[src/rtl/sr_counter_pkg.sv]
// Shared definitions for the SR-cell mode counter: mode codes and the
// encoding helpers used by the counter's next-state and output logic.
package sr_counter_pkg;

    localparam logic [1:0] MODE_BIN_UP  = 2'b00;
    localparam logic [1:0] MODE_BIN_DN  = 2'b01;
    localparam logic [1:0] MODE_GRAY    = 2'b10;
    localparam logic [1:0] MODE_JOHNSON = 2'b11;

    // Binary to reflected Gray code; callers truncate to their own width.
    function automatic logic [15:0] bin2gray(input logic [15:0] b);
        return b ^ (b >> 1);
    endfunction

    // A w-bit Johnson code is legal when it is a run of ones at the bottom
    // (0..01..1) or a run of ones at the top (1..10..0), all-0/all-1 included.
    // The 17-bit working width keeps the +1 from overflowing at w == 16.
    function automatic logic johnson_legal(input logic [15:0] v, input int w);
        logic [16:0] mask;
        logic [16:0] lo;
        logic [16:0] hi;
        mask = (17'd1 << w) - 17'd1;
        lo   = {1'b0, v} & mask;
        hi   = ~{1'b0, v} & mask;
        return (((lo & (lo + 17'd1)) & mask) == 17'd0) ||
               (((hi & (hi + 17'd1)) & mask) == 17'd0);
    endfunction

endpackage

[src/rtl/sr_mode_counter_if.sv]
// Control and status bundle of one counter stage. The master side drives the
// controls and observes the count; the counter itself takes the slave side.
interface sr_mode_counter_if #(parameter int WIDTH = 4) ();

    logic             i_en;
    logic             i_clr;
    logic             i_load;
    logic [WIDTH-1:0] i_load_val;
    logic [1:0]       i_mode;
    logic [WIDTH-1:0] o_q;
    logic [WIDTH-1:0] o_q_n;
    logic             o_tc;
    logic             o_wrap;

    modport master (
        output i_en, i_clr, i_load, i_load_val, i_mode,
        input  o_q, o_q_n, o_tc, o_wrap
    );

    modport slave (
        input  i_en, i_clr, i_load, i_load_val, i_mode,
        output o_q, o_q_n, o_tc, o_wrap
    );

endinterface

[src/rtl/srff_cell.sv]
// Single-bit SR storage cell with asynchronous active-low clear to 0.
// The driver guarantees set and reset are never asserted together; if they
// were, the cell simply holds.
module srff_cell (
    input  logic i_clk,
    input  logic i_rst_n,
    input  logic i_s,
    input  logic i_r,
    output logic o_q,
    output logic o_q_n
);

    logic r_q;

    // Set forces 1, reset forces 0, neither (or both) holds the stored bit.
    always_ff @(posedge i_clk or negedge i_rst_n) begin
        if (!i_rst_n) begin
            r_q <= 1'b0;
        end else if (i_s && !i_r) begin
            r_q <= 1'b1;
        end else if (i_r && !i_s) begin
            r_q <= 1'b0;
        end
    end

    assign o_q   = r_q;
    assign o_q_n = ~r_q;

endmodule

[src/rtl/sr_mode_counter.sv]
// Mode-selectable counter (binary up/down with modulus, Gray, Johnson) whose
// state lives in one SR cell per bit. The top computes the desired next count
// and converts it into set/reset pulses for each cell.
module sr_mode_counter
    import sr_counter_pkg::*;
#(
    parameter int WIDTH   = 4,
    parameter int MODULUS = 16
) (
    input  logic               i_clk,
    input  logic               i_rst_n,
    sr_mode_counter_if.slave   bus
);

    localparam logic [WIDTH-1:0] MAX_VAL   = WIDTH'(MODULUS - 1);
    localparam logic [WIDTH-1:0] ALL_ONES  = '1;
    localparam logic [WIDTH-1:0] JOHN_TERM = {1'b1, {(WIDTH-1){1'b0}}};

    logic [WIDTH-1:0] w_cnt;
    logic [WIDTH-1:0] w_cnt_n;
    logic [WIDTH-1:0] w_nxt;
    logic [WIDTH-1:0] w_set;
    logic [WIDTH-1:0] w_rst;
    logic [WIDTH-1:0] w_q;
    logic             w_wrap_nxt;
    logic             w_term;
    logic             r_wrap;

    for (genvar gi = 0; gi < WIDTH; gi++) begin : g_bit
        srff_cell u_cell (
            .i_clk   (i_clk),
            .i_rst_n (i_rst_n),
            .i_s     (w_set[gi]),
            .i_r     (w_rst[gi]),
            .o_q     (w_cnt[gi]),
            .o_q_n   (w_cnt_n[gi])
        );
    end

    // Only bits that must change get a pulse, so S and R are mutually exclusive.
    assign w_set = w_nxt & w_cnt_n;
    assign w_rst = ~w_nxt & w_cnt;

    // Next count with priority clear > load > count enable; wrap only from counting.
    always_comb begin
        w_nxt      = w_cnt;
        w_wrap_nxt = 1'b0;
        if (bus.i_clr) begin
            w_nxt = '0;
        end else if (bus.i_load) begin
            if (bus.i_mode == MODE_JOHNSON || bus.i_mode == MODE_GRAY) begin
                w_nxt = bus.i_load_val;
            end else if (bus.i_load_val > MAX_VAL) begin
                w_nxt = MAX_VAL;
            end else begin
                w_nxt = bus.i_load_val;
            end
        end else if (bus.i_en) begin
            case (bus.i_mode)
                MODE_BIN_UP: begin
                    if (w_cnt >= MAX_VAL) begin
                        w_nxt      = '0;
                        w_wrap_nxt = 1'b1;
                    end else begin
                        w_nxt = w_cnt + 1'b1;
                    end
                end
                MODE_BIN_DN: begin
                    if (w_cnt == '0) begin
                        w_nxt      = MAX_VAL;
                        w_wrap_nxt = 1'b1;
                    end else begin
                        w_nxt = w_cnt - 1'b1;
                    end
                end
                MODE_GRAY: begin
                    w_nxt      = w_cnt + 1'b1;
                    w_wrap_nxt = (w_cnt == ALL_ONES);
                end
                default: begin
                    if (!johnson_legal(16'(w_cnt), WIDTH)) begin
                        w_nxt = '0;
                    end else begin
                        w_nxt      = {w_cnt[WIDTH-2:0], ~w_cnt[WIDTH-1]};
                        w_wrap_nxt = (w_cnt == JOHN_TERM);
                    end
                end
            endcase
        end
    end

    // Terminal-state detect for the cascade carry, selected by the current mode.
    always_comb begin
        w_term = 1'b0;
        case (bus.i_mode)
            MODE_BIN_UP: w_term = (w_cnt == MAX_VAL);
            MODE_BIN_DN: w_term = (w_cnt == '0);
            MODE_GRAY:   w_term = (w_cnt == ALL_ONES);
            default:     w_term = (w_cnt == JOHN_TERM);
        endcase
    end

    // One-cycle wrap pulse registered from the counting edge.
    always_ff @(posedge i_clk or negedge i_rst_n) begin
        if (!i_rst_n) begin
            r_wrap <= 1'b0;
        end else begin
            r_wrap <= w_wrap_nxt;
        end
    end

    assign w_q       = (bus.i_mode == MODE_GRAY) ? WIDTH'(bin2gray(16'(w_cnt))) : w_cnt;
    assign bus.o_q    = w_q;
    assign bus.o_q_n  = ~w_q;
    assign bus.o_tc   = bus.i_en & i_rst_n & w_term;
    assign bus.o_wrap = r_wrap;

endmodule

[src/flat_wrapper.sv]
// flat-port wrapper written by rule: the top's interface ports become plain ports
module sr_mode_counter_flat import sr_counter_pkg::*;
#(
    parameter int WIDTH   = 4,
    parameter int MODULUS = 16
)
  (i_clk, i_rst_n, bus_i_en, bus_i_clr, bus_i_load, bus_i_load_val, bus_i_mode, bus_o_q, bus_o_q_n, bus_o_tc, bus_o_wrap);
  sr_mode_counter_if #(.WIDTH(WIDTH)) bus_i ();
  input  logic i_clk;
  input  logic i_rst_n;
  input wire logic [$bits(bus_i.i_en)-1:0] bus_i_en;
  input wire logic [$bits(bus_i.i_clr)-1:0] bus_i_clr;
  input wire logic [$bits(bus_i.i_load)-1:0] bus_i_load;
  input wire logic [$bits(bus_i.i_load_val)-1:0] bus_i_load_val;
  input wire logic [$bits(bus_i.i_mode)-1:0] bus_i_mode;
  output wire logic [$bits(bus_i.o_q)-1:0] bus_o_q;
  output wire logic [$bits(bus_i.o_q_n)-1:0] bus_o_q_n;
  output wire logic [$bits(bus_i.o_tc)-1:0] bus_o_tc;
  output wire logic [$bits(bus_i.o_wrap)-1:0] bus_o_wrap;
  assign bus_i.i_en = bus_i_en;
  assign bus_i.i_clr = bus_i_clr;
  assign bus_i.i_load = bus_i_load;
  assign bus_i.i_load_val = bus_i_load_val;
  assign bus_i.i_mode = bus_i_mode;
  assign bus_o_q = bus_i.o_q;
  assign bus_o_q_n = bus_i.o_q_n;
  assign bus_o_tc = bus_i.o_tc;
  assign bus_o_wrap = bus_i.o_wrap;
  sr_mode_counter #(.WIDTH(WIDTH), .MODULUS(MODULUS)) u_core (.i_clk(i_clk), .i_rst_n(i_rst_n), .bus(bus_i));
endmodule
[config.mk]
export PLATFORM = asap7
export DESIGN_NAME = sr_mode_counter_flat
export DESIGN_NICKNAME = d
export VERILOG_FILES = /design/src/rtl/sr_counter_pkg.sv /design/src/rtl/sr_mode_counter_if.sv /design/src/rtl/srff_cell.sv /design/src/rtl/sr_mode_counter.sv /design/src/flat_wrapper.sv
export SDC_FILE = /design/constraint.sdc
export NUM_CORES = 1
export LEC_CHECK = 0
export BUFFER_PORTS_ARGS = -buffer_cell BUFx2_ASAP7_75t_R
export CAP_MARGIN = 30
export CORE_UTILIZATION = 51
export CORNER = TC
export CTS_CLUSTER_DIAMETER = 50
export DETAILED_ROUTE_END_ITERATION = 6
export PLACE_DENSITY = 0.79
export SLEW_MARGIN = 25
export SYNTH_ARGS = -nofsm -noshare
export SYNTH_HDL_FRONTEND = slang
export SYNTH_SLANG_ARGS = --single-unit
[constraint.sdc]
# times in ps, capacitances in fF
create_clock -name i_clk -period 252 [get_ports i_clk]
set_input_delay 12.6 -clock i_clk [delete_from_list [all_inputs] [get_ports i_clk]]
set_output_delay 12.6 -clock i_clk [all_outputs]
set_load 1 [all_outputs]
**After elaboration in Yosys (flattened, before gate mapping)**

Index checks and enable logic that the tools add are counted.

- Register bits after elaboration: 5
- Bits of input ports: 11
- Output and inout port bits: 10
- Word-level logic and storage cells: 78

- $add $sub $neg: 4
- $lt $le $gt $ge: 1
- Equal/unequal tests: 4
- Mux-type cells: 24
- Bitwise gates (word level): 14
- Reductions and logical operators: 26

Operator list:

| kind | count |
|---|---|
| 17-bit zero test | 2 |
| 4-bit two-way mux | 7 |
| 4-bit AND | 4 |
| 1-bit two-way mux | 14 |
| 4-bit by 1-bit adder with 4-bit output (second input constant) | 3 |
| 4-bit inverter | 3 |
| 4-bit one-hot mux with 3 select lines | 1 |
| 4-bit equality test (second input constant) | 2 |
| 1-bit logical AND | 8 |
| 1-bit zero test | 8 |
| 2-bit nonzero test | 4 |
| 4-bit greater-or-equal comparator (second input constant) | 1 |
| 4-bit zero test | 1 |
| 1-bit inverter | 4 |
| 4-bit by 1-bit subtractor with 4-bit output (second input constant) | 1 |
| 4-bit by 3-bit XOR with 4-bit output | 1 |
| 1-bit one-hot mux with 3 select lines | 1 |
| 1-bit AND | 2 |
| 2-bit by 1-bit equality test with 1-bit output (second input constant) | 1 |
| 2-bit equality test (second input constant) | 1 |
| 2-bit zero test | 1 |
| 1-bit one-hot mux with 2 select lines | 1 |
| 2-bit OR reduction | 1 |
| 1-bit logical OR | 1 |

**Logic depth before layout (Yosys ltp)**

Gate-level depths: netlist (run 1).

- Depth after elaboration: 15
- Depth in mapped cells: 6
- Depth with buffers taken out: 5

**Hierarchy**

A second synthesis (run 1) with hierarchy kept.

- Cells, all modules: 112
- Area total of the unflattened synthesis: 11.722 um^2

By module, submodules not included:

| module | times used | cells each | area each (um^2) | seq. area each (um^2) |
|---|---|---|---|---|
| sr_mode_counter | 1 | 92 | 9.040 | 0.379 |
| srff_cell | 4 | 5 | 0.671 | 0.379 |

**Least setup slack after synthesis (run 1)**

No wires, ideal clock.

- Path kind: reg-to-reg
- Start: reg u_core.g_bit[1].u_cell.r_q
- End: reg u_core.g_bit[2].u_cell.r_q
- Library setup time: 27.3 ps
- Data arrival time: 207.6 ps
- Required time: 224.7 ps
- Setup slack: 17.0 ps
- Stages on the path, launching flop included: 6
- Buffers on the path: 1
- Clock period less this slack: 235.0 ps
- Path through: DFFASRHQNx1 > BUFx3 > OR4x2 > AND4x1 > OA211x2 > OAI22x1

- Cells in the longest elaborated chain, start to end: 15
- Elaborated cells on any way between the ends: 28
- Those cells by class: add/sub: 4; order compare: 1; mux: 8; bitwise: 6; reduce/logical: 9

Ends and longest elaborated chain:

| what | line | source |
|---|---|---|
| from (decl) | srff_cell.sv:13 | `logic r_q;` |
| from (signal assigned) | srff_cell.sv:18 | `r_q <= 1'b0;` |
| from (signal assigned) | srff_cell.sv:20 | `r_q <= 1'b1;` |
| from (signal assigned) | srff_cell.sv:22 | `r_q <= 1'b0;` |
| 4-bit inverter | sr_counter_pkg.sv:24 | `hi = ~{1'b0, v} & mask;` |
| 4-bit by 1-bit adder with 4-bit output | sr_counter_pkg.sv:26 | `(((hi & (hi + 17'd1)) & mask) == 17'd0);` |
| 4-bit AND | sr_counter_pkg.sv:26 |  |
| 17-bit zero test | sr_counter_pkg.sv:26 |  |
| 1-bit logical OR | sr_counter_pkg.sv:25 | `return (((lo & (lo + 17'd1)) & mask) == 17'd0) \|\|` |
| 4-bit two-way mux | sr_mode_counter.sv:81 | `if (!johnson_legal(16'(w_cnt), WIDTH)) begin` |
| 4-bit one-hot mux with 3 select lines * | sr_mode_counter.sv:59 | `case (bus.i_mode)` |
| 4-bit two-way mux * | sr_mode_counter.sv:58 | `end else if (bus.i_en) begin` |
| 4-bit two-way mux * | sr_mode_counter.sv:50 | `end else if (bus.i_load) begin` |
| 4-bit two-way mux * | sr_mode_counter.sv:48 | `if (bus.i_clr) begin` |
| 4-bit inverter | sr_mode_counter.sv:42 | `assign w_rst = ~w_nxt & w_cnt;` |
| 4-bit AND | sr_mode_counter.sv:42 |  |
| 1-bit zero test | srff_cell.sv:19 | `end else if (i_s && !i_r) begin` |
| 1-bit logical AND | srff_cell.sv:19 |  |
| 1-bit two-way mux / 2-bit nonzero test (equally long branches) | - |  |
| to (signal assigned) | srff_cell.sv:18 |  |
| to (signal assigned) | srff_cell.sv:20 |  |
| to (signal assigned) | srff_cell.sv:22 |  |
| to (decl) | srff_cell.sv:13 |  |

Mark *: on every way between the ends. The rest lies on a longest branch, timed or not.
A chain may end at the register's enable or synchronous reset.

**Worst setup path after layout (run 1)**

- Start: reg u_core.g_bit[0].u_cell.r_q
- End: out bus_o_tc

- Cells in the longest elaborated chain, start to end: 3
- Elaborated cells on any way between the ends: 5
- Those cells by class: eq/ne: 2; mux: 1; bitwise: 1; reduce/logical: 1

Ends and longest elaborated chain:

| what | line | source |
|---|---|---|
| from (decl) | srff_cell.sv:13 |  |
| from (signal assigned) | srff_cell.sv:18 |  |
| from (signal assigned) | srff_cell.sv:20 |  |
| from (signal assigned) | srff_cell.sv:22 |  |
| 4-bit equality test (tied with other cells) | sr_mode_counter.sv:99 | `default: w_term = (w_cnt == JOHN_TERM);` |
| 1-bit one-hot mux with 2 select lines * | sr_mode_counter.sv:95 | `case (bus.i_mode)` |
| 1-bit AND * | sr_mode_counter.sv:115 | `assign bus.o_tc = bus.i_en & i_rst_n & w_term;` |
| to (decl) | flat_wrapper.sv:18 | `output wire logic [$bits(bus_i.o_tc)-1:0] bus_o_tc;` |

Marked as above.

==> impl_metrics.json, run 1 <==
{
  "outcome": "complete, no violations",
  "switchingPower_uw": 32.9,
  "setup_tns_ps": 0,
  "min_path_type": "input pin to asynchronous set/reset pin",
  "synth_top_area_cell": "DFFASRHQNx1",
  "holdWs_ps": 3.12,
  "rr_startpoint": "u_core.g_bit[0].u_cell.o_q",
  "nNetsFinal": 128,
  "die_area_um2": 38.9,
  "cts_tree": "built",
  "drtIter0Drc": 34,
  "critPathArrivalTime_ps": 239,
  "initial_core_util_pct": 54.3,
  "clock_skew_ps": 1.50,
  "critPathMaxFanout": 4,
  "combPwrFrac_pct": 51.3,
  "worstMarginPinSlew_ps": 71.9,
  "fmax_mhz": 3970,
  "core-area_um2": 16.8,
  "relSlewSlack_pct": 77.5,
  "leakagePower_uw": 0.0100,
  "fin_crit_sh_pct": 99.9,
  "grt_pass1_wl_um": 334,
  "final_cells": 146,
  "chipWidth_um": 6.23,
  "final-hold-violation-count": 0,
  "num-fill-cells": 94,
  "cpMostUsedCell": "AO32x1",
  "slowest_stage": "DFFASRHQNx1",
  "synth_seq_cells": 5,
  "hpwl_um": 140,
  "synth_most_common_cell": "INVx1",
  "cts_buffers": 3,
  "async_flop_share_pct": 100,
  "grt_max_degree": 11,
  "ys_types": 29,
  "synth_area_um2": 9.14,
  "synth_cells": 82,
  "grt_pass1_vias": 797,
  "grt.total_usage_pct": 7.24,
  "yosysSeqAreaShare_pct": 20.7,
  "cp_top_family": "compound AO/OA/AOI/OAI gates",
  "grt_setup_unrepaired": "yes",
  "synth_common_cells": "INVx1 (12), AND2x2 (7), AO21x1 (6), OR3x1 (6), DFFASRHQNx1 (5)",
  "final_util_pct": 74.5,
  "cts_buffer_depth": 2,
  "seq_power_share_pct": 21.1,
  "dpl.cell_count": 132,
  "netlist.area_leader.share_pct": 20.7,
  "crit_path_start_kind": "flop",
  "finalWirelength_um": 202,
  "grt_overflow": 0,
  "cp-end-kind": "primary output",
  "ant_nets": 0,
  "synthTopCellsByArea": "DFFASRHQNx1 (21%), XNOR2x2 (7.0%), AND2x2 (6.7%), AO21x1 (5.7%), INVx1 (5.7%)",
  "htree_levels": 1,
  "avgRoutedWirePerCell_um": 1.38,
  "worstSetupPathType": "flop to primary output",
  "path_cells": "BUFx6f > AND3x1 > AO32x1 > AO32x1 > AND2x2 > BUFx2",
  "synth_area_per_cell_um2": 0.111,
  "clk_latency_ps": 36,
  "path_buf_inv": 2,
  "yosysWarnings": 1,
  "final-seq-area_um2": 1.90,
  "io_buffers": 20,
  "drc": 0,
  "pwr-share-clk_pct": 27.6,
  "drtPass1Iterations": 4,
  "cts.sinks": 5,
  "ir_drop_mv": 3.36,
  "multiInputGateArea_um2": 5.95,
  "crit_start": "u_core.g_bit[0].u_cell.o_q",
  "cts-root-buf": "BUFx2",
  "drive_above_1_share_pct": 50.0,
  "swShare_pct": 35.8,
  "via_count": 830,
  "clk_pin_slew_ps": 12,
  "viasPerCell": 5.68,
  "synth_top_flop_cell": "DFFASRHQNx1",
  "slowest_delay_ps": 59,
  "globalplace.congestion": 0.466,
  "die_y_um": 6.23,
  "area_growth_pct": 37.2,
  "p_int_uw": 58.9,
  "n_antenna_cell": 0,
  "fin_crit_ps": 252,
  "maxCapViolCount": 0,
  "setup_viol": 0,
  "slew_violations": 0,
  "p_per_area_nw_per_um2": 7320,
  "ioPinCount": 21,
  "rows": 15,
  "cp.required_ps": 239
}
## layer usage
metal	GRT usage, %	routed length [um]
M2	15.6	64
M3	13.5	99
M4	3.71	25
M5	2.73	12
M6	0	0
M7	0	0
## area by class of cell
cell class / count / area share (%)
timing repair buffer: 33 / 21.7
tap: 30 / 6.98
multi-input combinational: 56 / 47.4
sequential: 5 / 15.1
tie: 5 / 1.74
clock buffer: 4 / 2.33
inverter: 13 / 4.65
## what timing repair did
item	in CTS	in global routing
resized for setup	0	1
hold buffers	4	1
endpoints found under the hold margin	7	1
setup endpoints to repair	1	4
setup buffers	5	1
pin swaps	0	2
## cells by family (layout without fill, tap and decap cells)
family,Yosys count,count (layout),share of synthesized area [%]
buffers and inverters,20,50,13.7
XOR/XNOR,6,6,10.7
other,1,5,0.478
AND/OR/NAND/NOR,28,28,27.6
AO/OA/AOI/OAI,22,22,26.8
flip-flops,5,5,20.7
## sequential cells by signal, indices dropped and copies added (netlist names)
| name | flops |
|---|---|
| u_core.bus.o_wrap | 1 |
| u_core.g_bit.u_cell.o_q | 4 |
## metrics by stage
| stage | setup WS, ps | power (uW) | instance area, um^2 |
|---|---|---|---|
| finish | 0.340 | 91.8 | 12.5 |
| global placement | 16.9 | 61.0 | 11.4 |
| detailed placement | 13.2 | 61.2 | 11.4 |
| CTS | -6.63 | 90.8 | 12.4 |
| floorplan | 17.0 | 51.2 | 9.32 |
| global route | -5.48 | 95.5 | 12.5 |
## worst reg2reg max path, stage delays in order, from the launching register on
cell and delay, ps:
DFFASRHQNx1 59, BUFx6f 23, BUFx3 23, OR3x1 35, XNOR2x1 21, AO221x1 31
AO21x1 23, AO32x1 31
## final timing paths
| check | to | slack, ps | cells after the start |
|---|---|---|---|
| worst max-delay path | bus_o_tc | 0.3 | 6 |
| worst min-delay path | u_core.g_bit[0].u_cell.o_q | 3 | 3 |
| max in group asynchronous | u_core.g_bit[1].u_cell.o_q | 233 | 3 |
| worst max register to register | u_core.g_bit[3].u_cell.o_q | 0.4 | 7 |
| worst min register to register | u_core.g_bit[3].u_cell.o_q | 100 | 2 |
| min in group i_clk | u_core.g_bit[1].u_cell.o_q | 3 | 3 |
## power groups by stage
| stage | sequential [uW] | combinational [uW] | clock (uW) |
|---|---|---|---|
| global placement | 19.9 | 41.1 | 0 |
| finish | 19.3 | 47.1 | 25.4 |
| CTS | 19.3 | 45.8 | 25.7 |
| global route | 19.4 | 49.2 | 26.8 |
| floorplan | 18.7 | 32.5 | 0 |
| detailed placement | 19.9 | 41.2 | 0 |
## cell usage in the layout (no fill, tap or decap), drive strengths merged
cell type and count:
OA21 4, OA211 2, OR2 1, OR3 6, OR4 2, AND2 7
AO221 1, TIEHI 5, BUF 37, XOR2 1, AND3 4, INV 13
NOR2 3, XNOR2 5, AOI21 2, AO21 6, AO32 3, OAI22 1
OAI21 2, NAND2 3, AOI211 1, AND4 2, DFFASRHQN 5
(Power assumes the default switching activity.)
==> run 2, diff against run 1 <==
Settings changed: CELL_PAD_IN_SITES_DETAIL_PLACEMENT from default to 0, CELL_PAD_IN_SITES_GLOBAL_PLACEMENT from default to 2, CORE_ASPECT_RATIO from default to 0.8, CORE_UTILIZATION 51 to 30, PLACE_DENSITY 0.79 to default, PLACE_DENSITY_LB_ADDON from default to 0.1.
==> impl_metrics.json, run 2 (synthesis gave the netlist of run 1 again) <==
{
  "fmax_mhz": 3850,
  "min_path_type": "input pin to flop",
  "final_util_pct": 46.7,
  "n_antenna_cell": 0,
  "ir_drop_mv": 1.61,
  "globalplace.congestion": 0.465,
  "drive_above_1_share_pct": 52.9,
  "fin_crit_ps": 260,
  "io_buffers": 20,
  "clk_pin_slew_ps": 13,
  "num-fill-cells": 161,
  "leakagePower_uw": 0.0109,
  "cts_tree": "built",
  "finalPower_uw": 95.1,
  "core-area_um2": 28.0,
  "area_growth_pct": 43.1,
  "hpwl_um": 173,
  "clock_skew_ps": 1.68,
  "fin_ws_ps": -7.70,
  "cts_buffer_depth": 2,
  "critPathArrivalTime_ps": 247,
  "holdWs_ps": 3.04,
  "crit_path_start_kind": "flop",
  "cp.required_ps": 239,
  "die_y_um": 6.94,
  "drtPass1Iterations": 2,
  "clk_latency_ps": 36,
  "ioPinCount": 21,
  "critPathMaxFanout": 6,
  "final_common_cell": "BUFx2",
  "worstMarginPinSlew_ps": 52.2,
  "hold_start": "bus_i_load_val[1]",
  "grt_pass1_vias": 822,
  "maxCapViolCount": 0,
  "p_per_area_nw_per_um2": 7270,
  "rr_startpoint": "u_core.g_bit[0].u_cell.o_q",
  "worstSetupPathType": "flop to primary output",
  "via_count": 853,
  "chipWidth_um": 8.17,
  "drtIter0Drc": 3,
  "rows": 17,
  "cp-end-kind": "primary output",
  "finalWirelength_um": 219,
  "initial_core_util_pct": 32.6,
  "cts-root-buf": "BUFx2",
  "grt_max_degree": 11,
  "violations": "setup timing",
  "die_area_um2": 56.7,
  "avgRoutedWirePerCell_um": 1.43,
  "slew_violations": 0,
  "viasPerCell": 5.58,
  "grt_overflow": 0,
  "final_cells": 153,
  "grt_setup_unrepaired": "yes",
  "grt.total_usage_pct": 4.98,
  "cts_buffers": 3,
  "relSlewSlack_pct": 83.7,
  "ant_nets": 0,
  "grt_pass1_wl_um": 366,
  "final-hold-violation-count": 0,
  "fin_crit_sh_pct": 103,
  "htree_levels": 1,
  "cts.sinks": 5,
  "crit_start": "u_core.g_bit[2].u_cell.o_q",
  "nNetsFinal": 131,
  "dpl.cell_count": 138,
  "mostFrequentLayoutCells": "BUFx2 (26), INVx1 (11), BUFx3 (9)",
  "outcome": "complete, but fails checks",
  "largest_register_ffs": 4,
  "drc": 0,
  "setup_viol": 2
}
## run 2: cell types whose count changed in the layout (fill, tap and decap cells not counted)
cell    change
BUFx2       -3
BUFx6f      +2
AND3x1      -1
AND3x2      +1
INVx1       -1
BUFx3       +5
BUFx4f      -1
INVx2       +1
## run 2: path summary, 6_finish.rpt
check                                              to  slack, ps  depth (start not counted)
max                                      bus_o_q_n[1]         -8                          6
min                        u_core.g_bit[1].u_cell.o_q          3                          3
max reg2reg                u_core.g_bit[2].u_cell.o_q          4                          7
min reg2reg                u_core.g_bit[2].u_cell.o_q         89                          2
max in group asynchronous  u_core.g_bit[3].u_cell.o_q        233                          3
min in group asynchronous           u_core.bus.o_wrap          3                          3
## run 2: power breakdown
| group | switching, uW | internal (uW) | leakage, uW | total (uW) |
|---|---|---|---|---|
| Sequential | 1.58 | 17.4 | 0.000775 | 19.0 |
| Combinational | 22.2 | 28.2 | 0.00985 | 50.4 |
| Clock | 9.84 | 15.9 | 0.000273 | 25.7 |
| Total | 33.7 | 61.5 | 0.0109 | 95.1 |
## run 2: what timing repair did
item / in CTS / in global routing
hold buffers: 4 / 1
gates resized for setup: 5 / 5
endpoints found under the setup margin: 2 / 6
endpoints found under the hold margin: 7 / 1
setup buffers: 4 / 2
pin swaps: 0 / 6
## run 2: stage by stage
stage | setup TNS [ps] | setup slack (ps) | area [um^2]
after detailed placement | 0 | 7.85 | 11.6
after floorplan | 0 | 17.0 | 9.32
after global placement | 0 | 7.01 | 11.6
after CTS | -19.9 | -9.36 | 12.7
final | -8.61 | -7.70 | 13.1
after global routing | -39.1 | -17.3 | 13.1
## run 2: worst max-delay path, cell delays in order (launching register included)
cell,delay (ps)
DFFASRHQNx1,76
BUFx3,34
BUFx6f,18
OR3x1,27
XNOR2x2,31
INVx1,8
BUFx3,17
## run 2: final cells by class
class	count	area, um^2	share of cell area, %
timing repair buffer	36	3.12	23.9
tap	34	0.991	7.58
inverter	13	0.598	4.57
tie	5	0.219	1.67
sequential	5	1.90	14.5
multi-input combinational	56	5.96	45.6
clock buffer	4	0.292	2.23
## run 2: layer usage
layer  vias up  GRT usage [%]  routed length, um
M1         344              -                  -
M2         455           12.0                 99
M3          45           8.63                 89
M4           9           2.25                 22
M5           0           1.75                  8
M6           0              0                  0
M7           -              0                  0
==> run 3, diff against run 2 <==
Settings changed: BUFFER_PORTS_ARGS -buffer_cell BUFx2_ASAP7_75t_R to default, CORE_UTILIZATION 30 to 36, DONT_BUFFER_PORTS from default to 1, RECOVER_POWER from default to 25, SLEW_MARGIN 25 to 20.
==> impl_metrics.json, run 3 (synthesis gave the netlist of run 1 again) <==
{
  "cpMostUsedCell": "AO32x1",
  "final_common_cell": "BUFx2",
  "grt_setup_unrepaired": "yes",
  "holdWs_ps": 2.88,
  "drive_above_1_share_pct": 47.3,
  "rr_startpoint": "u_core.g_bit[0].u_cell.o_q",
  "chipWidth_um": 7.63,
  "swShare_pct": 35.6,
  "mostFrequentLayoutCells": "BUFx2 (18), INVx1 (12), BUFx3 (10)",
  "drc": 0,
  "wl_m2_um": 85,
  "final-hold-violation-count": 0,
  "die_y_um": 6.51,
  "n_antenna_cell": 0,
  "clk_latency_ps": 36,
  "slowest_stage": "DFFASRHQNx1",
  "cp.required_ps": 239,
  "leakagePower_uw": 0.00976,
  "via_count": 877,
  "dr_wl_m4_um": 30,
  "pwr-share-clk_pct": 29.4,
  "multiInputGateArea_um2": 5.95,
  "slowest_delay_ps": 59,
  "ir_drop_mv": 3.65,
  "cts_resized": 0,
  "cts_tree": "built",
  "switchingPower_uw": 31.7,
  "initial_core_util_pct": 38.0,
  "worstMarginPinSlew_ps": 48.8,
  "p_per_area_nw_per_um2": 7290,
  "crit_start": "u_core.g_bit[1].u_cell.o_q",
  "globalplace.congestion": 0.499,
  "path_cells": "BUFx6f > AND3x1 > AO32x1 > AO32x1 > AND2x2",
  "hpwl_um": 156,
  "seq_power_share_pct": 21.3,
  "num-fill-cells": 129,
  "cts_buffers": 3,
  "htree_levels": 1,
  "fin_crit_ps": 247,
  "grt_max_degree": 14,
  "finalInstanceArea_um2": 12.2,
  "cp-end-kind": "primary output",
  "viasPerCell": 6.18,
  "worstSetupPathType": "flop to primary output",
  "cp_top_family": "compound AO/OA/AOI/OAI gates",
  "cts-root-buf": "BUFx2",
  "largest_register_ffs": 4,
  "finalPower_uw": 89.0,
  "dpl_cell_area_um2": 10.1,
  "critPathMaxFanout": 9,
  "drtIter0Drc": 30,
  "finalWirelength_um": 231,
  "cts.sinks": 5,
  "clk_pin_slew_ps": 13,
  "min_path_type": "input pin to asynchronous set/reset pin",
  "drtPass1Iterations": 2,
  "grt_pass1_vias": 749,
  "grt_pass1_wl_um": 342,
  "core-area_um2": 24.0,
  "grt.total_usage_pct": 5.47,
  "path_buf_inv": 1,
  "cts_buffer_depth": 2,
  "setup_viol": 0,
  "wl_m3_um": 106,
  "critPathArrivalTime_ps": 234,
  "grt_overflow": 0,
  "crit_path_start_kind": "flop",
  "ioPinCount": 21,
  "area_growth_pct": 33.5,
  "combPwrFrac_pct": 49.3,
  "nNetsFinal": 122,
  "avgRoutedWirePerCell_um": 1.63,
  "rows": 16,
  "die_area_um2": 49.7,
  "slew_violations": 0,
  "p_int_uw": 57.3,
  "final-seq-area_um2": 1.90,
  "outcome": "complete, no violations",
  "ant_nets": 0,
  "io_buffers": 0,
  "relSlewSlack_pct": 84.8,
  "clock_skew_ps": 1.36,
  "maxCapViolCount": 0,
  "fmax_mhz": 4050,
  "fin_crit_sh_pct": 98.0
}
run 3: cell types whose count changed in the layout (fill, tap and decap cells not counted), sizes merged:
cell | before | now
BUF | 40 | 31
run 3: stage by stage:
step	setup TNS (ps)	setup slack (ps)	cells	utilization, %
final	0	4.99	142	50.8
after global placement	0	11.1	116	42.2
after detailed placement	0	12.1	116	42.2
after global routing	-3.81	-3.26	142	50.8
after CTS	0	2.50	135	48.1
after floorplan	0	17.0	86	-
run 3: area by class of cell:
class                           instances  share of cell area [%]
Timing Repair Buffer                   27                    19.1
Sequential cell                         5                    15.5
Tie cell                                5                    1.79
Clock buffer                            4                    2.39
Multi-Input combinational cell         56                    48.7
Tap cell                               32                    7.65
Inverter                               13                    4.78
run 3: path summary, 6_finish.rpt:
| check | endpoint | slack [ps] | depth (start not counted) |
|---|---|---|---|
| max in group asynchronous | u_core.bus.o_wrap | 235 | 3 |
| worst max-delay path | bus_o_tc | 5 | 5 |
| worst min register to register | u_core.g_bit[2].u_cell.o_q | 109 | 3 |
| worst max register to register | u_core.g_bit[1].u_cell.o_q | 5 | 8 |
| min in group i_clk | u_core.bus.o_wrap | 5 | 2 |
| worst min-delay path | u_core.g_bit[0].u_cell.o_q | 3 | 3 |
run 3: what timing repair did:
action | in CTS | in global routing
setup buffers | 2 | 6
endpoints found under the setup margin | 1 | 1
hold buffers | 13 | 1
hold endpoints to repair | 10 | 1
pin swaps | 0 | 0
run 3: routing by layer:
layer  track usage, %  vias up  share of wire (%)
M6                  0        0                  0
M7                  0        -                  0
M2               11.6      467                 37
M4               3.74       11                 13
M3               9.44       74                 46
M1                  -      325                  -
M5               2.34        0                3.9
run 3: tightest hold or removal path, cell delays in order:
cell and delay, ps:
BUFx2 14, BUFx2 17, BUFx2 24
run 3: power by group through the flow:
stage	clock network, uW	logic, uW	registers, uW
final	26.2	43.9	18.9
after global routing	27.5	45.5	19.1
after CTS	26.0	39.6	18.9
after detailed placement	0	33.6	19.6
after global placement	0	34.0	19.6
after floorplan	0	32.5	18.7
